The PDK used here is IHP SG13G2 with a modified .lib file: the timing, capacitance and power values were changed, while the .lef, .gds and wire RC files are unchanged. All results below are for the modified .lib, and differ from what the original PDK gives.

--- src/rtl/aibnd_txdrv_seq.sv ---
// aibnd_txdrv_seq: break-before-make sequencer for the TX driver segment enables and weak pulls.
// Active legs ramp one segment per step tick, and the weak pull changes only while both legs are at zero.
module aibnd_txdrv_seq #(
    parameter int NSEG = 16
) (
    input  logic            clk,
    input  logic            rstb,
    input  logic            cfg_req,
    input  logic [1:0]      cfg_mode,
    input  logic [4:0]      cfg_pstr,
    input  logic [4:0]      cfg_nstr,
    input  logic [3:0]      step_div,
    output logic [NSEG-1:0] pdrv_en,
    output logic [NSEG-1:0] ndrv_enb,
    output logic            weak_pulldownen,
    output logic            weak_pullupenb,
    output logic            busy,
    output logic            cfg_ack
);
    localparam int CW = $clog2(NSEG + 1);
    localparam logic [2:0] IDLE = 3'd0, RAMP1 = 3'd1, WEAK = 3'd2, RAMP2 = 3'd3, DONE = 3'd4;
    localparam logic [1:0] WK_HIZ = 2'b01, WK_PD = 2'b11, WK_PU = 2'b00;

    logic [2:0]    st_q, st_d;
    logic [1:0]    mode_q, mode_d, nmode_q, wk_q, wk_d;
    logic [CW-1:0] ptgt_q, ntgt_q, pcnt_q, pcnt_d, ncnt_q, ncnt_d, r1p, r1n;
    logic [3:0]    div_q, cnt_q;
    logic          tick, cap;

    function automatic logic [CW-1:0] sat(input logic [4:0] x);
        return (int'(x) > NSEG) ? CW'(NSEG) : CW'(x);
    endfunction

    function automatic logic [CW-1:0] step(input logic [CW-1:0] c, input logic [CW-1:0] t);
        return (c < t) ? c + 1'b1 : (c > t) ? c - 1'b1 : c;
    endfunction

    function automatic logic [1:0] wk_code(input logic [1:0] m);
        return (m == 2'b01) ? WK_PD : (m == 2'b10) ? WK_PU : WK_HIZ;
    endfunction

    assign tick = cnt_q == div_q;
    assign cap  = (st_q == IDLE) && cfg_req;
    // A drive-to-drive change ramps straight to the new strengths; anything else first drains to zero.
    assign r1p  = (mode_q == 2'b11 && nmode_q == 2'b11) ? ptgt_q : '0;
    assign r1n  = (mode_q == 2'b11 && nmode_q == 2'b11) ? ntgt_q : '0;

    always_comb begin
        st_d   = st_q;
        mode_d = mode_q;
        wk_d   = wk_q;
        pcnt_d = pcnt_q;
        ncnt_d = ncnt_q;
        case (st_q)
            IDLE: st_d = cfg_req ? RAMP1 : IDLE;
            RAMP1: begin
                if (pcnt_q == r1p && ncnt_q == r1n) begin
                    st_d = WEAK;
                    wk_d = wk_code(nmode_q);
                end else if (tick) begin
                    pcnt_d = step(pcnt_q, r1p);
                    ncnt_d = step(ncnt_q, r1n);
                end
            end
            WEAK: st_d = tick ? RAMP2 : WEAK;
            RAMP2: begin
                if (pcnt_q == ptgt_q && ncnt_q == ntgt_q) begin
                    st_d = DONE;
                end else if (tick) begin
                    pcnt_d = step(pcnt_q, ptgt_q);
                    ncnt_d = step(ncnt_q, ntgt_q);
                end
            end
            DONE: begin
                st_d   = IDLE;
                mode_d = nmode_q;
            end
            default: st_d = IDLE;
        endcase
    end

    always_ff @(posedge clk or negedge rstb) begin
        if (!rstb) begin
            st_q    <= IDLE;
            mode_q  <= 2'b01;
            nmode_q <= 2'b01;
            ptgt_q  <= '0;
            ntgt_q  <= '0;
            div_q   <= '0;
            cnt_q   <= '0;
            pcnt_q  <= '0;
            ncnt_q  <= '0;
            wk_q    <= WK_PD;
        end else begin
            st_q   <= st_d;
            mode_q <= mode_d;
            wk_q   <= wk_d;
            pcnt_q <= pcnt_d;
            ncnt_q <= ncnt_d;
            cnt_q  <= (st_d != st_q || tick) ? '0 : cnt_q + 1'b1;
            if (cap) begin
                nmode_q <= cfg_mode;
                ptgt_q  <= (cfg_mode == 2'b11) ? sat(cfg_pstr) : '0;
                ntgt_q  <= (cfg_mode == 2'b11) ? sat(cfg_nstr) : '0;
                div_q   <= step_div;
            end
        end
    end

    for (genvar i = 0; i < NSEG; i++) begin : g_therm
        assign pdrv_en[i]  = pcnt_q > CW'(i);
        assign ndrv_enb[i] = ncnt_q <= CW'(i);
    end

    assign {weak_pulldownen, weak_pullupenb} = wk_q;
    assign busy    = st_q != IDLE;
    assign cfg_ack = st_q == DONE;
endmodule

--- config.mk ---
export PLATFORM = ihp-sg13g2
export DESIGN_NAME = aibnd_txdrv_seq
export DESIGN_NICKNAME = d
export VERILOG_FILES = /design/src/rtl/aibnd_txdrv_seq.sv
export SDC_FILE = /design/constraint.sdc
export NUM_CORES = 1
export LEC_CHECK = 0
export BUFFER_PORTS_ARGS = -buffer_cell sg13g2_buf_2
export CORE_MARGIN = 20
export CORE_UTILIZATION = 50
export DETAILED_ROUTE_END_ITERATION = 12
export LIB_FILES = /design/modified/sg13g2_stdcell_typ_1p20V_25C.lib
export PLACE_DENSITY = 0.73
export SLEW_MARGIN = 0
export SYNTH_ARGS = -nofsm -noshare
export SYNTH_HDL_FRONTEND = slang
export SYNTH_SLANG_ARGS = --single-unit
--- constraint.sdc ---
create_clock -name clk -period 3.5 [get_ports clk]
set_input_delay 0.175 -clock clk [delete_from_list [all_inputs] [get_ports clk]]
set_output_delay 0.175 -clock clk [all_outputs]
set_load 0.05 [all_outputs]
--- ihp-sg13g2_excerpts/config.mk ---
# Excerpt of ihp-sg13g2/config.mk
# The design's config.mk overrides what is set with ?=.
export DONT_USE_CELLS += \
sg13g2_lgcp_1 \
sg13g2_sighold \
sg13g2_slgcp_1 \
sg13g2_dfrbp_2
export CORE_MARGIN ?= 17.5
export PLACE_DENSITY ?= 0.65
export MIN_ROUTING_LAYER    ?= Metal2
export MAX_ROUTING_LAYER    ?= Metal5
--- ihp-sg13g2_excerpts/tech.lef ---
# Excerpt of ihp-sg13g2/lef/sg13g2_tech.lef
LAYER Metal1
  TYPE ROUTING ;
  DIRECTION HORIZONTAL ;
  PITCH 0.42 ;
  WIDTH 0.16 ;
END Metal1
LAYER Metal2
  TYPE ROUTING ;
  DIRECTION VERTICAL ;
  PITCH 0.48 ;
  WIDTH 0.20 ;
END Metal2
LAYER Metal3
  TYPE ROUTING ;
  DIRECTION HORIZONTAL ;
  PITCH 0.42 ;
  WIDTH 0.20 ;
END Metal3
LAYER Metal4
  TYPE ROUTING ;
  DIRECTION VERTICAL ;
  PITCH 0.48 ;
  WIDTH 0.20 ;
END Metal4
LAYER Metal5
  TYPE ROUTING ;
  DIRECTION HORIZONTAL ;
  PITCH 0.42 ;
  WIDTH 0.20 ;
END Metal5
# Excerpt of ihp-sg13g2/lef/sg13g2_stdcell.lef
SITE CoreSite
  CLASS CORE ;
  SIZE 0.48 BY 3.78 ;
END CoreSite
--- ihp-sg13g2_excerpts/setRC.tcl ---
# Excerpt of ihp-sg13g2/setRC.tcl
# Resistance in kohm and capacitance in pF, per um of wire. Final timing uses extracted values instead.
set_layer_rc -layer Metal2 -resistance 2.53519E-03 -capacitance 1.69121E-04
set_layer_rc -layer Metal3 -resistance 1.54329E-03 -capacitance 1.82832E-04
set_layer_rc -layer Metal4 -resistance 6.31424E-04 -capacitance 1.66454E-04
set_layer_rc -layer Metal5 -resistance 6.84051E-04 -capacitance 8.57431E-05
set_wire_rc -signal -resistance 2.07259E-03 -capacitance 1.73072E-04
set_wire_rc -clock -resistance 2.48603E-03 -capacitance 1.44812E-04
--- ihp-sg13g2_excerpts/modified/cells.lib ---
/* modified .lib: these are not the original PDK's values */
/* An excerpt, not the whole library; the values are the modified ones that the flow read. Cells:
   for some kinds of gate, the type with the most instances after synthesis of the first run. Some
   cells of the worst setup path after layout of the first run are included. Some of that path's
   arcs have their delay table, with only the index points near the path's slews and loads. Of an
   arc's conditions, only those that set its delay on the path are kept. The other tables are
   samples, cut to their first index points. Everything else is left out. */
/* /design/modified/sg13g2_stdcell_typ_1p20V_25C.lib (modified) */
library (sg13g2_stdcell_typ_1p20V_25C) {
  delay_model : table_lookup;
  capacitive_load_unit (1,pf);
  leakage_power_unit : "1pW";
  time_unit : "1ns";
  voltage_unit : "1V";
  nom_voltage : 1.2;
  power_lut_template (POWER_7x7ds1) {
    variable_1 : input_transition_time;
    variable_2 : total_output_net_capacitance;
  }
  lu_table_template (TIMING_DELAY_7x7ds1) {
    variable_1 : input_net_transition;
    variable_2 : total_output_net_capacitance;
  }
  power_lut_template (passive_POWER_7x1ds1) {
    variable_1 : input_transition_time;
  }
  cell (sg13g2_a21oi_1) {
    area : 9.072;
    cell_leakage_power : 144.241;
    pin (Y) {
      direction : "output";
      function : "!((A1*A2)+B1)";
      timing () {
        related_pin : "A2";
        timing_sense : negative_unate;
        timing_type : combinational;
        cell_fall (TIMING_DELAY_7x7ds1) {
          index_1 ("0.0186, 0.0966, 0.174, 0.3294");
          index_2 ("0.001, 0.0234");
          values ( \
            "0.0332321, 0.105065", \
            "0.0551192, 0.133443", \
            "0.0695065, 0.158021", \
            "0.0895174, 0.198555" \
          );
        }
      }
    }
    pin (A1) {
      direction : "input";
      capacitance : 0.00304406;
      rise_capacitance : 0.00301578;
      fall_capacitance : 0.00307234;
    }
    pin (A2) {
      direction : "input";
      capacitance : 0.00307998;
      rise_capacitance : 0.00312678;
      fall_capacitance : 0.00303319;
    }
    pin (B1) {
      direction : "input";
      capacitance : 0.00290707;
      rise_capacitance : 0.00297829;
      fall_capacitance : 0.00283587;
    }
  }
  cell (sg13g2_and2_1) {
    area : 9.072;
    cell_leakage_power : 228.433;
    pin (X) {
      direction : "output";
      function : "(A*B)";
      timing () {
        related_pin : "A";
        timing_sense : positive_unate;
        timing_type : combinational;
        cell_rise (TIMING_DELAY_7x7ds1) {
          index_1 ("0.0186, 0.0966");
          index_2 ("0.001, 0.0234, 0.039");
          values ( \
            "0.0556899, 0.113469, 0.150179", \
            "0.0827292, 0.141326, 0.177972" \
          );
        }
      }
    }
    pin (A) {
      direction : "input";
      capacitance : 0.00264426;
      rise_capacitance : 0.00264614;
      fall_capacitance : 0.00264237;
    }
    pin (B) {
      direction : "input";
      capacitance : 0.00263756;
      rise_capacitance : 0.00269308;
      fall_capacitance : 0.00258205;
    }
  }
  cell (sg13g2_buf_1) {
    area : 7.2576;
    cell_leakage_power : 168.785;
    pin (X) {
      direction : "output";
      function : "A";
      timing () {
        related_pin : "A";
        timing_sense : positive_unate;
        timing_type : combinational;
        cell_rise (TIMING_DELAY_7x7ds1) {
          index_1 ("0.0966, 0.174, 0.3294");
          index_2 ("0.0234, 0.039");
          values ( \
            "0.141767, 0.183231", \
            "0.16224, 0.203626", \
            "0.192569, 0.233877" \
          );
        }
      }
    }
    pin (A) {
      direction : "input";
      capacitance : 0.00248973;
      rise_capacitance : 0.002522;
      fall_capacitance : 0.00245746;
    }
  }
  cell (sg13g2_dfrbpq_1) {
    area : 48.9888;
    cell_leakage_power : 760.669;
    pin (Q) {
      direction : "output";
      function : "IQ";
      timing () {
        related_pin : "CLK";
        timing_sense : non_unate;
        timing_type : rising_edge;
        cell_rise (TIMING_DELAY_7x7ds1) {
          index_1 ("0.0186, 0.0966");
          index_2 ("0.0234, 0.039");
          values ( \
            "0.259221, 0.3099", \
            "0.303851, 0.354667" \
          );
        }
      }
    }
    pin (CLK) {
      direction : "input";
      capacitance : 0.00254811;
      rise_capacitance : 0.0027318;
      fall_capacitance : 0.00233379;
      internal_power () {
        rise_power (passive_POWER_7x1ds1) {
          index_1 ("0.0186, 0.0966, 0.174");
          values ( \
            "0.0131457, 0.012686, 0.0127174" \
          );
        }
      }
    }
    pin (D) {
      direction : "input";
      capacitance : 0.00130605;
      rise_capacitance : 0.00129677;
      fall_capacitance : 0.00131534;
    }
    pin (RESET_B) {
      direction : "input";
      capacitance : 0.00467973;
      rise_capacitance : 0.00468886;
      fall_capacitance : 0.00467211;
    }
    ff (IQ,IQN) {
      clear : "RESET_B'";
      clocked_on : "CLK";
      next_state : "D";
    }
  }
  cell (sg13g2_inv_1) {
    area : 5.4432;
    cell_leakage_power : 68.0435;
    pin (Y) {
      direction : "output";
      function : "!(A)";
      timing () {
        related_pin : "A";
        timing_sense : negative_unate;
        timing_type : combinational;
        cell_fall (TIMING_DELAY_7x7ds1) {
          index_1 ("0.0186, 0.0966, 0.174");
          index_2 ("0.001, 0.0234");
          values ( \
            "0.0182931, 0.0663763", \
            "0.0365095, 0.108422", \
            "0.0463743, 0.139743" \
          );
        }
      }
    }
    pin (A) {
      direction : "input";
      capacitance : 0.00338359;
      rise_capacitance : 0.00344466;
      fall_capacitance : 0.00332254;
    }
  }
  cell (sg13g2_mux2_1) {
    area : 18.144;
    cell_leakage_power : 342.411;
    pin (X) {
      direction : "output";
      function : "(!S*A0)+(S*A1)";
      timing () {
        related_pin : "S";
        timing_sense : positive_unate;
        timing_type : combinational;
        when : "(!A0 * A1)";
        cell_rise (TIMING_DELAY_7x7ds1) {
          index_1 ("0.0966, 0.174, 0.3294");
          index_2 ("0.001, 0.0234, 0.039");
          values ( \
            "0.12589, 0.203445, 0.252058", \
            "0.151754, 0.230537, 0.27925", \
            "0.190159, 0.271633, 0.32047" \
          );
        }
      }
    }
    pin (A0) {
      direction : "input";
      capacitance : 0.00272494;
      rise_capacitance : 0.00276655;
      fall_capacitance : 0.00268332;
    }
    pin (A1) {
      direction : "input";
      capacitance : 0.00282692;
      rise_capacitance : 0.00286836;
      fall_capacitance : 0.00278547;
    }
    pin (S) {
      direction : "input";
      capacitance : 0.0049493;
      rise_capacitance : 0.00499466;
      fall_capacitance : 0.00490395;
    }
  }
  cell (sg13g2_nand2_1) {
    area : 7.2576;
    cell_leakage_power : 118.619;
    pin (Y) {
      direction : "output";
      function : "!(A*B)";
      internal_power () {
        related_pin : "B";
        rise_power (POWER_7x7ds1) {
          index_1 ("0.0186, 0.0966");
          index_2 ("0.001, 0.0234");
          values ( \
            "0.00170715, 0.00183627", \
            "0.00157364, 0.00171714" \
          );
        }
      }
    }
    pin (A) {
      direction : "input";
      capacitance : 0.0026262;
      rise_capacitance : 0.00266415;
      fall_capacitance : 0.00258824;
    }
    pin (B) {
      direction : "input";
      capacitance : 0.00271009;
      rise_capacitance : 0.00281739;
      fall_capacitance : 0.00260278;
    }
  }
  cell (sg13g2_nand4_1) {
    area : 10.8864;
    pin (Y) {
      direction : "output";
      function : "!(A*B*C*D)";
      timing () {
        related_pin : "A";
        timing_sense : negative_unate;
        timing_type : combinational;
        cell_fall (TIMING_DELAY_7x7ds1) {
          index_1 ("0.0186, 0.0966");
          index_2 ("0.001, 0.0234, 0.039");
          values ( \
            "0.0674278, 0.278728, 0.423284", \
            "0.0982749, 0.318011, 0.463109" \
          );
        }
      }
    }
    pin (A) {
      direction : "input";
      capacitance : 0.00261264;
      rise_capacitance : 0.00264125;
      fall_capacitance : 0.00258402;
    }
    pin (B) {
      direction : "input";
      capacitance : 0.00273941;
      rise_capacitance : 0.00282735;
      fall_capacitance : 0.00265146;
    }
    pin (C) {
      direction : "input";
      capacitance : 0.00275645;
      rise_capacitance : 0.00285596;
      fall_capacitance : 0.00265695;
    }
    pin (D) {
      direction : "input";
      capacitance : 0.0027294;
      rise_capacitance : 0.00284036;
      fall_capacitance : 0.00261845;
    }
  }
  cell (sg13g2_nor2_1) {
    area : 7.2576;
    cell_leakage_power : 124.385;
    pin (Y) {
      direction : "output";
      function : "!(A+B)";
      timing () {
        related_pin : "A";
        timing_sense : negative_unate;
        timing_type : combinational;
        cell_rise (TIMING_DELAY_7x7ds1) {
          index_1 ("0.0186, 0.0966, 0.174");
          index_2 ("0.001, 0.0234, 0.039");
          values ( \
            "0.0465622, 0.191938, 0.291593", \
            "0.0728278, 0.226484, 0.326474", \
            "0.0870995, 0.256628, 0.357893" \
          );
        }
      }
    }
    pin (A) {
      direction : "input";
      capacitance : 0.00380085;
      rise_capacitance : 0.00376523;
      fall_capacitance : 0.00383647;
    }
    pin (B) {
      direction : "input";
      capacitance : 0.00364882;
      rise_capacitance : 0.00374096;
      fall_capacitance : 0.00355668;
    }
  }
  cell (sg13g2_o21ai_1) {
    area : 9.072;
    cell_leakage_power : 155.767;
    pin (Y) {
      direction : "output";
      function : "!((A1+A2)*B1)";
      timing () {
        related_pin : "A1";
        timing_sense : negative_unate;
        timing_type : combinational;
        cell_rise (TIMING_DELAY_7x7ds1) {
          index_1 ("0.0186, 0.0966");
          index_2 ("0.001, 0.0234, 0.039");
          values ( \
            "0.043447, 0.145358, 0.21514", \
            "0.0619764, 0.166421, 0.236387" \
          );
        }
      }
      internal_power () {
        related_pin : "B1";
        rise_power (POWER_7x7ds1) {
          index_1 ("0.0186, 0.0966, 0.174");
          index_2 ("0.001, 0.0234");
          values ( \
            "0.00181245, 0.00236207", \
            "0.00164831, 0.00210947", \
            "0.001807, 0.00195466" \
          );
        }
      }
    }
    pin (A1) {
      direction : "input";
      capacitance : 0.00377614;
      rise_capacitance : 0.00387988;
      fall_capacitance : 0.00367239;
    }
    pin (A2) {
      direction : "input";
      capacitance : 0.00374147;
      rise_capacitance : 0.00395084;
      fall_capacitance : 0.0035321;
    }
    pin (B1) {
      direction : "input";
      capacitance : 0.00359479;
      rise_capacitance : 0.00369557;
      fall_capacitance : 0.003494;
    }
  }
  cell (sg13g2_or3_1) {
    area : 12.7008;
    cell_leakage_power : 207.269;
    pin (X) {
      direction : "output";
      function : "(A+B+C)";
      timing () {
        related_pin : "A";
        timing_sense : positive_unate;
        timing_type : combinational;
        cell_rise (TIMING_DELAY_7x7ds1) {
          index_1 ("0.0186, 0.0966, 0.174");
          index_2 ("0.001, 0.0234, 0.039");
          values ( \
            "0.0406705, 0.0832841, 0.110821", \
            "0.0664285, 0.109291, 0.136803", \
            "0.0839406, 0.127491, 0.154979" \
          );
        }
      }
    }
    pin (A) {
      direction : "input";
      capacitance : 0.0028796;
      rise_capacitance : 0.00289134;
      fall_capacitance : 0.00286786;
    }
    pin (B) {
      direction : "input";
      capacitance : 0.00280567;
      rise_capacitance : 0.00284646;
      fall_capacitance : 0.00276488;
    }
    pin (C) {
      direction : "input";
      capacitance : 0.00266742;
      rise_capacitance : 0.00277432;
      fall_capacitance : 0.00256053;
    }
  }
  cell (sg13g2_xor2_1) {
    area : 14.5152;
    cell_leakage_power : 245.807;
    pin (X) {
      direction : "output";
      function : "(A^B)";
      timing () {
        related_pin : "A";
        timing_sense : non_unate;
        timing_type : combinational;
        cell_rise (TIMING_DELAY_7x7ds1) {
          index_1 ("0.0186, 0.0966");
          index_2 ("0.001, 0.0234");
          values ( \
            "0.0393466, 0.127747", \
            "0.0585175, 0.149924" \
          );
        }
      }
    }
    pin (A) {
      direction : "input";
      capacitance : 0.00494093;
      rise_capacitance : 0.00499974;
      fall_capacitance : 0.00488212;
    }
    pin (B) {
      direction : "input";
      capacitance : 0.00441662;
      rise_capacitance : 0.00448642;
      fall_capacitance : 0.00434683;
    }
  }
}
# results with the modified .lib
# Use of the excerpt's cells after synthesis of the first run
synth_cell_usage:
  columns: ["cell", "count", "total_area_um2"]
  rows:
  - ["nand2_1", 43, 312.1]
  - ["dfrbpq_1", 37, 1812.6]
  - ["o21ai_1", 30, 272.2]
  - ["nor2_1", 23, 166.9]
  - ["a21oi_1", 20, 181.4]
  - ["inv_1", 16, 87.1]
  - ["mux2_1", 12, 217.7]
  - ["xor2_1", 11, 159.7]
  - ["and2_1", 10, 90.7]
  - ["nand4_1", 9, 98.0]
  - ["buf_1", 9, 65.3]
  - ["or3_1", 4, 50.8]
  - ["types not in the excerpt (22)", 107, 1246.4]
  - ["all cells", 331, 4760.9]

# Slew, load and delay along the final worst setup path of the first run
# Loads are pin plus wire capacitance. Wire resistance can move a delay away from a plain table lookup.
layout_launch:
  path_kind: "register to register"
  launch_clk_at_ns: 0.2129
layout_arcs:
  columns: ["cell", "arc", "edge_in_out", "wire_delay_in_ns", "input_transition_ns", "fanout", "output_load_pF", "arc_delay_ns"]
  rows:
  - ["dfrbpq_1", "CLK->Q", "rise->rise", 0.0000, 0.0377, 8, 0.0372, 0.3149]
  - ["buf_1", "A->X", "rise->rise", 0.0004, 0.1826, 8, 0.0346, 0.1935]
  - ["inv_1", "A->Y", "rise->fall", 0.0004, 0.1398, 5, 0.0230, 0.1244]
  - ["a221oi_1", "B2->Y", "fall->rise", 0.0002, 0.0919, 1, 0.0047, 0.1274]
  - ["a21oi_1", "A2->Y", "rise->fall", 0.0000, 0.0975, 1, 0.0036, 0.0645]
  - ["a22oi_1", "A2->Y", "fall->rise", 0.0000, 0.0372, 5, 0.0236, 0.1529]
  - ["buf_1", "A->X", "rise->rise", 0.0003, 0.1727, 8, 0.0384, 0.2014]
  - ["mux2_1", "S->X", "rise->rise", 0.0006, 0.1541, 1, 0.0048, 0.1582]
  - ["nand4_1", "A->Y", "rise->fall", 0.0000, 0.0465, 1, 0.0040, 0.1072]
layout_capture:
  arrival_ns: 1.6592
  t_required_ns: 3.5512
  setup_slack_ns: 1.8920

# results with the modified .lib
==> results of run 1 <==
## area by class of cell
cell class	instances	area [um^2]	share of cell area
timing repair buffer	76	650	0.121
sequential	37	1810	0.337
clock buffer	12	158	0.0293
inverter	16	87.1	0.0162
multi-input combinational	260	2670	0.497
## power by group
part | internal, uW | switching, uW
registers | 938 | 118
clock network | 114 | 95.7
logic | 335 | 670
## cell usage after synthesis (10+ instances only)
cell type        count
sg13g2_nand3_1      17
sg13g2_inv_1        16
sg13g2_nand2_1      43
sg13g2_mux2_1       12
sg13g2_nand2b_1     15
sg13g2_o21ai_1      30
sg13g2_dfrbpq_1     37
sg13g2_xor2_1       11
sg13g2_nor2_1       23
sg13g2_and2_1       10
sg13g2_a21oi_1      20
## worst max-delay path, stage by stage (launching register included)
cell and delay [ns]:
sg13g2_dfrbpq_1 0.31, sg13g2_buf_1 0.19, sg13g2_inv_1 0.12, sg13g2_a221oi_1 0.13, sg13g2_a21oi_1 0.06, sg13g2_a22oi_1 0.15
sg13g2_buf_1 0.20, sg13g2_mux2_1 0.16, sg13g2_nand4_1 0.11
## worst max path at each step
| stage | start | endpoint | slack, ns | depth (start not counted) |
|---|---|---|---|---|
| after floorplan | ncnt_q[3]$_DFFE_PN0P_ | ncnt_q[1]$_DFFE_PN0P_ | 1.98 | 8 |
| after global placement | ncnt_q[2]$_DFFE_PN0P_ | ncnt_q[1]$_DFFE_PN0P_ | 1.95 | 8 |
| after detailed placement | ncnt_q[2]$_DFFE_PN0P_ | ncnt_q[3]$_DFFE_PN0P_ | 1.95 | 7 |
| after CTS | ncnt_q[2]$_DFFE_PN0P_ | ncnt_q[1]$_DFFE_PN0P_ | 1.92 | 8 |
| after global routing | ncnt_q[2]$_DFFE_PN0P_ | ncnt_q[1]$_DFFE_PN0P_ | 1.75 | 8 |
| final | ncnt_q[2]$_DFFE_PN0P_ | ncnt_q[1]$_DFFE_PN0P_ | 1.89 | 8 |
## sequential cells by signal (all words and copies together) (netlist names), 3 cells and up
name and flops:
cnt_q 4, div_q 4, ncnt_q 5, ntgt_q 5, pcnt_q 5, ptgt_q 5
st_q 3
## stage by stage
step	util	instance area, um^2	cells	setup slack [ns]	power [uW]
after floorplan	-	4760	331	1.98	1830
after global placement	0.570	5220	389	1.95	2030
after detailed placement	0.570	5220	389	1.95	2060
after CTS	0.587	5380	401	1.92	2270
after global routing	0.587	5380	401	1.75	2390
final	0.587	5380	401	1.89	2270
## cells in the final DEF (no fill, tap or decap), drive strengths merged, types with 5 or more instances in the layout
| cell type | n |
|---|---|
| o21ai | 30 |
| nor4 | 5 |
| dfrbpq | 37 |
| nor3 | 5 |
| nor2 | 25 |
| nand4 | 9 |
| a21o | 7 |
| inv | 16 |
| nor2b | 10 |
| nand2b | 15 |
| xnor2 | 9 |
| a221oi | 9 |
| nand3 | 17 |
| nand2 | 44 |
| and2 | 10 |
| xor2 | 11 |
| buf | 88 |
| mux2 | 12 |
| a21oi | 20 |
## per-layer routing
metal / wire [um] / up-vias / global-route usage
Metal1: - / 1318 / -
Metal2: 5030 / 1136 / 0.178
Metal3: 4250 / 57 / 0.111
Metal4: 283 / 0 / 0
Metal5: 0 / - / 0
## kinds of logic (layout without fill, tap and decap cells)
kind of cell | after synthesis | after routing | share of synthesized area
AOI/OAI and AO/OA | 69 | 69 | 0.148
xor gates and xnor gates | 20 | 20 | 0.0610
buffers and inverters | 34 | 104 | 0.0575
DFF | 37 | 37 | 0.381
muxes | 12 | 12 | 0.0457
and+or+nand+nor | 159 | 159 | 0.307
==> flow_metrics.env, run 1 <==
export IMPL_status="complete, no violations"
export IMPL_number_of_global_route_vias_before_repair=2503
export IMPL_drv_slew=0
export IMPL_route_vias_total=2511
export IMPL_post_route_cells_drive_above_1_share=0.185
export IMPL_ff2ff_path_depth=8
export IMPL_dr_first_iter_drc_count=153
export IMPL_power_density_nw_per_um2=422
export IMPL_syn_instance_count=331
export IMPL_worst_slew_slack_as_a_fraction_of_its_limit=0.845
export IMPL_portBuffers=54
export IMPL_hold_path_class="input pin to register"
export IMPL_drv_fanout=0
export IMPL_cts_resized=0
export IMPL_cts_path_max_buffers=2
export IMPL_insertion_delay_ns=0.22
export IMPL_cts_hold_buffers_added=0
export IMPL_cts_buffers=9
export IMPL_start_kind="register"
export IMPL_main_area_contributors_after_synthesis="sg13g2_dfrbpq_1, sg13g2_nand2_1, sg13g2_o21ai_1, sg13g2_mux2_1, sg13g2_a21oi_1"
export IMPL_hpwl_detailed_um=7650
export IMPL_fp_row_count=25
export IMPL_synthDominantAreaCellType="sg13g2_dfrbpq_1"
export IMPL_tightest_slew_ns=0.389
export IMPL_drt_drc_violations_left=0
export IMPL_layout_area_overhead_vs_synth_pct=13.0
export IMPL_grt_max_degree=9
export IMPL_syn_num_nets=350
export IMPL_setup_violations=0
export IMPL_number_of_max_cap_violations=0
export IMPL_clk_pin_slew_ns=0.04
export IMPL_timing_rr_end="ncnt_q[1]$_DFFE_PN0P_"
export IMPL_final_antenna_net_count=0
export IMPL_routed_wire_length_per_instance_um=23.9
export IMPL_worst_hold_path_endpoint="nmode_q[0]$_DFFE_PN1P_"
export IMPL_cts_max_level=3
export IMPL_worstPathRequired_ns=3.55
export IMPL_clock_sink_count=37
export IMPL_regToRegSetupSlack_ns=1.89
export IMPL_place_congestion=0.546
export IMPL_finalSetupTns_ns=0
export IMPL_crit_path_max_fanout=8
export IMPL_worst_hold_startpoint="cfg_mode[0]"
export IMPL_drt_wl_total_um=9570
export IMPL_chipHeight_um=138
export IMPL_rsz_0062_raised_after_global_routing="no"
export IMPL_timing_final_crit_share=0.459
export IMPL_core_region_area_um2=9160
export IMPL_post_synth_instance_area_um2=4760
export IMPL_cts_root_buffer="sg13g2_buf_4"
export IMPL_worstSetupPathType="register to register"
export IMPL_tap_cell_count=0
export IMPL_critPathArrivalTime_ns=1.66
export IMPL_n_fill_cell=524
export IMPL_worst_hold_path_depth=2
export IMPL_dieArea_um2=18900
export IMPL_finalClockSkew_ns=0.00472
export IMPL_worst_r2r_startpoint="ncnt_q[2]$_DFFE_PN0P_"
export IMPL_peak_supply_drop_mv=4.91
export IMPL_synth_seq_cells=37
export IMPL_avgSynthCellArea_um2=14.4
export IMPL_gr_total_overflow=0
export IMPL_grt_total_usage=0.0704
export IMPL_power_leakage_uw=0.381
export IMPL_antenna_found_initial=0
export IMPL_final_worst_hold_slack_ns=0.0969
export IMPL_yosysWarningCount=1
export IMPL_initial_utilization=0.520
export IMPL_min_period_ns=1.61
export IMPL_antennaDiodeCount=0
export IMPL_synth_top_area_frac=0.381
export IMPL_cts_tree="done"
export IMPL_design_final_nets=419
export IMPL_io_pins=55
export IMPL_die_x_um=138
export IMPL_mean_number_of_vias_per_cell=6.26
export IMPL_first_pass_iters=4
export IMPL_critical_path_endpoint_type="register"
export IMPL_first_pass_grt_wire_length_um=15500
export IMPL_synth_top_flop_cell="sg13g2_dfrbpq_1"
export IMPL_post_cts_repair_setup_buffers=0
export IMPL_finalHoldViolations=0
export IMPL_synth_sequential_area_ratio=0.381
export IMPL_post_synth_num_cell_types=34
export IMPL_max_clock_freq_mhz=622
(Power assumes the default switching activity.)
==> inputs of run 2 (changes only) <==
- PLACE_DENSITY: 0.73 -> 0.76
- clock period: 3.5 -> 1.37 ns (I/O delays scaled with it)
# results with the modified .lib
==> run 2 against run 1 <==
  * Combinational power rose to 2.9 times the previous value
  * Sequential cell count is the same
  * Sequential power grew to 2.5 times the previous value
  * Global-route usage grew 0.53 points
  * Via count grew 9.7%
  * Die area stayed put
  * Worst setup slack got worse by 1.8 ns
  * Clock skew up 0.00083 ns
  * Total power rose to 2.7 times the previous value
  * First-iteration DRC count grew 20%
  * Fmax is 24% higher
  * Critical path type unchanged
  * Critical endpoint is now ncnt_q[2]$_DFFE_PN0P_
  * Largest cell class unchanged
  * Highest routed layer is now Metal5
==> flow_metrics.env, run 2 (synthesized netlist as in run 1, its figures left out) <==
export IMPL_comb_power_share=0.477
export IMPL_timing_critical_path_slowest_stage_cell="sg13g2_dfrbpq_2"
export IMPL_routed_wire_length_per_instance_um=23.3
export IMPL_fp_row_count=25
export IMPL_chipHeight_um=138
export IMPL_worstSetupPathType="register to register"
export IMPL_n_fill_cell=490
export IMPL_drt_drc_violations_left=0
export IMPL_finalPower_uw=6170
export IMPL_grt_max_degree=9
export IMPL_hold_path_class="input pin to register"
export IMPL_dr_first_iter_drc_count=183
export IMPL_power_share_switching=0.388
export IMPL_route_vias_total=2754
export IMPL_cts_root_buffer="sg13g2_buf_4"
export IMPL_grt_total_usage=0.0757
export IMPL_number_of_global_route_vias_before_repair=2679
export IMPL_finalHoldViolations=0
export IMPL_power_share_clock=0.088
export IMPL_setup_violations=0
export IMPL_worstPathCellList="and2_2 > nand2_2 > nand3_1 > nand4_1 > buf_2 > buf_2 > a21oi_1 > nand4_1"
export IMPL_crit_path_max_fanout=5
export IMPL_power_net_switching_uw=2400
export IMPL_layout_cells_most_common="sg13g2_buf_2"
export IMPL_place_congestion=0.547
export IMPL_final_worst_hold_slack_ns=0.0165
export IMPL_seq_power_share=0.435
export IMPL_portBuffers=54
export IMPL_regToRegSetupSlack_ns=0.08
export IMPL_mostFrequentLayoutCells="sg13g2_buf_2, sg13g2_buf_1, sg13g2_nand2_1"
export IMPL_cts_max_level=3
export IMPL_critPathArrivalTime_ns=1.35
export IMPL_hpwl_detailed_um=8380
export IMPL_critical_path_endpoint_type="register"
export IMPL_mean_number_of_vias_per_cell=6.15
export IMPL_tightest_slew_ns=0.268
export IMPL_first_pass_iters=4
export IMPL_pre_cts_ws_ns=0.0167
export IMPL_min_period_ns=1.29
export IMPL_worst_slew_slack_as_a_fraction_of_its_limit=0.893
export IMPL_drv_slew=0
export IMPL_dieArea_um2=18900
export IMPL_post_route_cells_drive_above_1_share=0.239
export IMPL_setup_slack_ns=0.0763
export IMPL_max_clock_freq_mhz=773
export IMPL_gr_total_overflow=0
export IMPL_post_route_cell_area_um2=5860
export IMPL_clk_pin_slew_ns=0.04
export IMPL_cts_buffers=9
export IMPL_final_core_util=0.639
export IMPL_largest_stage_delay_worst_path_ns=0.24
export IMPL_drt_wl_total_um=10400
export IMPL_final_antenna_net_count=0
export IMPL_die_x_um=138
export IMPL_timing_final_crit_share=0.944
export IMPL_status="complete, no violations"
export IMPL_start_kind="register"
export IMPL_antennaDiodeCount=0
export IMPL_design_final_nets=466
export IMPL_peak_supply_drop_mv=18.2
export IMPL_power_density_nw_per_um2=1050
export IMPL_core_region_area_um2=9160
export IMPL_cts_tree="done"
export IMPL_power_leakage_uw=0.350
export IMPL_cell_internal_pwr_uw=3770
export IMPL_finalClockSkew_ns=0.00555
export IMPL_drv_fanout=0
export IMPL_tap_cell_count=0
export IMPL_antenna_found_initial=0
export IMPL_number_of_max_cap_violations=0
export IMPL_layout_area_overhead_vs_synth_pct=23.0
export IMPL_clock_sink_count=37
export IMPL_initial_utilization=0.520
export IMPL_cts_path_max_buffers=2
export IMPL_first_pass_grt_wire_length_um=16400
export IMPL_insertion_delay_ns=0.21
export IMPL_io_pins=55
export IMPL_worstPathRequired_ns=1.42
export IMPL_cell_area_placed_um2=5500
[run 2: changes by cell type in the layout (fill, tap and decap cells not counted), sizes merged]
| cell | delta |
|---|---|
| dlygate4sd3 | +4 |
| buf | +43 |
[run 2: stage by stage]
stage / setup TNS, ns / cells
floorplan: 0 / 331
global route: -0.00155 / 448
finish: 0 / 448
global placement: 0 / 424
detailed placement: 0 / 424
CTS: 0 / 440
[run 2: timing repair]
| item | in CTS | in global routing |
|---|---|---|
| resized for setup | 1 | 27 |
| setup buffers | 3 | 6 |
| setup endpoints to repair | 4 | 24 |
| pin swaps | 0 | 9 |
| hold endpoints to repair | 1 | 3 |
| hold buffers | 1 | 3 |
[run 2: final timing paths]
path                                              from                    end  depth (start not counted)
worst min-delay path                       cfg_nstr[2]  ntgt_q[2]$_DFFE_PN0P_                          3
worst max-delay path            nmode_q[1]$_DFFE_PN0P_  ncnt_q[2]$_DFFE_PN0P_                          8
min in group asynchronous                         rstb  pcnt_q[4]$_DFFE_PN0P_                          1
worst max register to register  nmode_q[1]$_DFFE_PN0P_  ncnt_q[2]$_DFFE_PN0P_                          8
worst min register to register   ntgt_q[2]$_DFFE_PN0P_  ntgt_q[2]$_DFFE_PN0P_                          2
max in group asynchronous                         rstb  ncnt_q[2]$_DFFE_PN0P_                          3
[run 2: area by class of cell]
class | count | area (um^2) | share of cell area
sequential | 37 | 1840 | 0.314
multi-input combinational | 260 | 2710 | 0.462
clock buffer | 12 | 158 | 0.0270
inverter | 16 | 87.1 | 0.0149
timing repair buffer | 123 | 1070 | 0.182
[run 2: power groups by stage]
| stage | Clock (uW) | Sequential, uW | Combinational [uW] |
|---|---|---|---|
| 3_3_place_gp | 0 | 2650 | 2780 |
| 6_report | 544 | 2680 | 2940 |
| 3_5_place_dp | 0 | 2670 | 2820 |
| 5_1_grt | 595 | 2720 | 3180 |
| 4_1_cts | 556 | 2650 | 2860 |
| 2_1_floorplan | 0 | 2610 | 2060 |
[run 2: routing by layer]
| metal | wire (um) | share of wire | track usage | up-vias |
|---|---|---|---|---|
| Metal1 | - | - | - | 1408 |
| Metal3 | 4450 | 0.43 | 0.116 | 82 |
| Metal4 | 448 | 0.043 | 0.000736 | 3 |
| Metal2 | 5500 | 0.53 | 0.195 | 1261 |
| Metal5 | 25 | 0.0024 | 0 | - |
[run 2: critical path: cells and delay by family (launching register included)]
family / cells / cell delay (ns)
buffers and inverters: 2 / 0.23
AO/OA/AOI/OAI: 1 / 0.06
flip-flops: 1 / 0.24
AND/OR/NAND/NOR: 5 / 0.60
==> inputs of run 3 (changes only) <==
- CORE_ASPECT_RATIO: not set -> 0.5
# results with the modified .lib
==> run 3 against run 2 <==
  * Combinational power shrank 5%
  * Non-clock buffer count shrank 16
  * Global-route usage shrank 0.46 points
  * Cell area shrank 2.3%
  * Clock power shrank 2%
  * Critical path type unchanged
  * Critical endpoint is now ncnt_q[0]$_DFFE_PN0P_
==> flow_metrics.env, run 3 (synthesized netlist as in run 1, its figures left out) <==
export IMPL_timing_final_crit_share=0.979
export IMPL_grt_max_degree=9
export IMPL_number_of_global_route_vias_before_repair=2675
export IMPL_cp_buffers_inverters=4
export IMPL_tap_cell_count=0
export IMPL_worst_hold_path_endpoint="ntgt_q[1]$_DFFE_PN0P_"
export IMPL_max_clock_freq_mhz=746
export IMPL_cts_path_max_buffers=2
export IMPL_power_share_clock=0.089
export IMPL_worst_hold_path_depth=3
export IMPL_cts_tree="done"
export IMPL_crit_path_max_fanout=7
export IMPL_start_kind="register"
export IMPL_power_net_switching_uw=2330
export IMPL_power_density_nw_per_um2=1050
export IMPL_tightest_slew_ns=0.212
export IMPL_antenna_found_initial=0
export IMPL_mean_number_of_vias_per_cell=6.26
export IMPL_clk_pin_slew_ns=0.04
export IMPL_first_pass_grt_wire_length_um=16300
export IMPL_chipHeight_um=109
export IMPL_finalSetupTns_ns=0
export IMPL_worst_r2r_startpoint="ncnt_q[2]$_DFFE_PN0P_"
export IMPL_worstSetupPathType="register to register"
export IMPL_critPathArrivalTime_ns=1.41
export IMPL_setup_violations=0
export IMPL_cts_root_buffer="sg13g2_buf_4"
export IMPL_cts_buffers=9
export IMPL_timing_rr_end="ncnt_q[0]$_DFFE_PN0P_"
export IMPL_routed_wire_length_per_instance_um=24.2
export IMPL_status="complete, no violations"
export IMPL_dieArea_um2=19400
export IMPL_worst_hold_startpoint="cfg_nstr[1]"
export IMPL_seq_power_share=0.447
export IMPL_critical_path_endpoint_type="register"
export IMPL_timing_critical_path_slowest_stage_cell="sg13g2_dfrbpq_2"
export IMPL_die_x_um=178
export IMPL_layout_cells_most_common="sg13g2_buf_2"
export IMPL_hold_path_class="input pin to register"
export IMPL_critical_path_top_delay_family="simple AND/OR/NAND/NOR gates"
export IMPL_worst_slew_slack_as_a_fraction_of_its_limit=0.915
export IMPL_cts_max_level=3
export IMPL_post_route_cells_drive_above_1_share=0.236
export IMPL_gr_total_overflow=0
export IMPL_portBuffers=54
export IMPL_min_period_ns=1.34
export IMPL_peak_supply_drop_mv=14.5
export IMPL_comb_power_share=0.464
export IMPL_initial_utilization=0.538
export IMPL_power_leakage_uw=0.330
export IMPL_layout_area_overhead_vs_synth_pct=20.2
export IMPL_first_pass_iters=4
export IMPL_finalHoldViolations=0
export IMPL_grt_total_usage=0.0711
export IMPL_largest_stage_delay_worst_path_ns=0.25
export IMPL_worstPathCellList="buf_1 > or3_1 > nor2_2 > nand3_1 > nand4_1 > buf_2 > buf_1 > buf_1 > xnor2_1"
export IMPL_design_final_nets=450
export IMPL_dr_first_iter_drc_count=229
export IMPL_drt_wl_total_um=10400
export IMPL_rsz_0062_raised_after_global_routing="yes"
export IMPL_route_vias_total=2706
export IMPL_place_congestion=0.547
export IMPL_power_share_switching=0.387
export IMPL_mostFrequentLayoutCells="sg13g2_buf_2, sg13g2_nand2_1, sg13g2_buf_1"
export IMPL_antennaDiodeCount=0
export IMPL_regToRegSetupSlack_ns=0.03
export IMPL_worstPathRequired_ns=1.44
export IMPL_clock_sink_count=37
export IMPL_cp_common_cell="sg13g2_buf_1"
export IMPL_hpwl_detailed_um=8280
export IMPL_ff2ff_path_depth=9
export IMPL_final_antenna_net_count=0
export IMPL_drt_drc_violations_left=0
export IMPL_finalClockSkew_ns=0.00636
export IMPL_fp_row_count=17
export IMPL_final_core_util=0.647
export IMPL_drv_fanout=0
export IMPL_number_of_max_cap_violations=0
export IMPL_cell_internal_pwr_uw=3690
export IMPL_drv_slew=0
export IMPL_io_pins=55
export IMPL_insertion_delay_ns=0.22
export IMPL_core_region_area_um2=8850
export IMPL_n_fill_cell=473
-- run 3: changes by cell type in the layout (fill, tap and decap cells not counted) --
cell             before  now
sg13g2_dfrbpq_1      23   26
sg13g2_nor2_2         6    5
sg13g2_buf_4         13   10
sg13g2_nand2_2        1    2
sg13g2_dfrbpq_2      14   11
sg13g2_buf_2         64   65
sg13g2_nor2_1        19   20
sg13g2_nand2_1       43   42
sg13g2_buf_8          0    1
sg13g2_nor3_1         3    4
sg13g2_nor3_2         2    1
sg13g2_buf_1         54   39
-- run 3: layer usage --
layer	vias to the layer above	share of wire	global-route usage	routed length, um
Metal2	1253	0.53	0.183	5540
Metal3	76	0.43	0.107	4510
Metal1	1377	-	-	-
Metal4	0	0.037	0.00323	390
Metal5	-	0	0	0
-- run 3: worst min-delay path: stages --
cell,delay [ns]
sg13g2_buf_2,0.05
sg13g2_nand2_1,0.04
sg13g2_o21ai_1,0.03
-- run 3: per-stage QoR --
step / setup slack [ns] / instances / instance area, um^2 / power [uW] / hold slack (ns)
floorplan: 0.0778 / 331 / 4760 / 4680 / 0.139
global placement: 0.0535 / 410 / 5390 / 5290 / 0.211
detailed placement: -0.0282 / 410 / 5390 / 5380 / 0.218
CTS: 0.0237 / 423 / 5570 / 5930 / 0.00398
global route: -0.0867 / 432 / 5720 / 6350 / -0.00191
finish: 0.0292 / 432 / 5720 / 6020 / 0.0200
-- run 3: power by group through the flow --
| stage | clock [uW] | sequential [uW] | combinational [uW] |
|---|---|---|---|
| after CTS | 541 | 2670 | 2720 |
| after global placement | 0 | 2670 | 2620 |
| after global routing | 591 | 2730 | 3030 |
| after detailed placement | 0 | 2680 | 2690 |
| after floorplan | 0 | 2610 | 2060 |
| final | 535 | 2690 | 2790 |
-- run 3: repair_timing --
| item | 4_1_cts | 5_1_grt |
|---|---|---|
| setup buffers | 0 | 6 |
| hold buffers | 1 | 3 |
| endpoints found under the setup margin | 7 | 19 |
| pin swaps | 2 | 10 |
| resized for setup | 3 | 22 |
| hold endpoints to repair | 1 | 3 |
-- run 3: cell type report --
cell class / count / area [um^2] / area share
Clock buffer: 12 / 158 / 0.0276
Inverter: 16 / 87.1 / 0.0152
Multi-Input combinational cell: 260 / 2700 / 0.471
Sequential cell: 37 / 1830 / 0.320
Timing Repair Buffer: 107 / 949 / 0.166
-- run 3: worst max path at each step --
stage | start | to | slack, ns | cells after the start
2_1_floorplan | ncnt_q[3]$_DFFE_PN0P_ | ncnt_q[1]$_DFFE_PN0P_ | 0.08 | 8
3_5_place_dp | ncnt_q[2]$_DFFE_PN0P_ | ncnt_q[3]$_DFFE_PN0P_ | -0.03 | 7
4_1_cts | ncnt_q[4]$_DFFE_PN0P_ | ncnt_q[3]$_DFFE_PN0P_ | 0.02 | 7
3_3_place_gp | ptgt_q[2]$_DFFE_PN0P_ | cnt_q[1]$_DFF_PN0_ | 0.05 | 7
5_1_grt | ntgt_q[2]$_DFFE_PN0P_ | ncnt_q[4]$_DFFE_PN0P_ | -0.09 | 8
6_report | ncnt_q[2]$_DFFE_PN0P_ | ncnt_q[0]$_DFFE_PN0P_ | 0.03 | 9
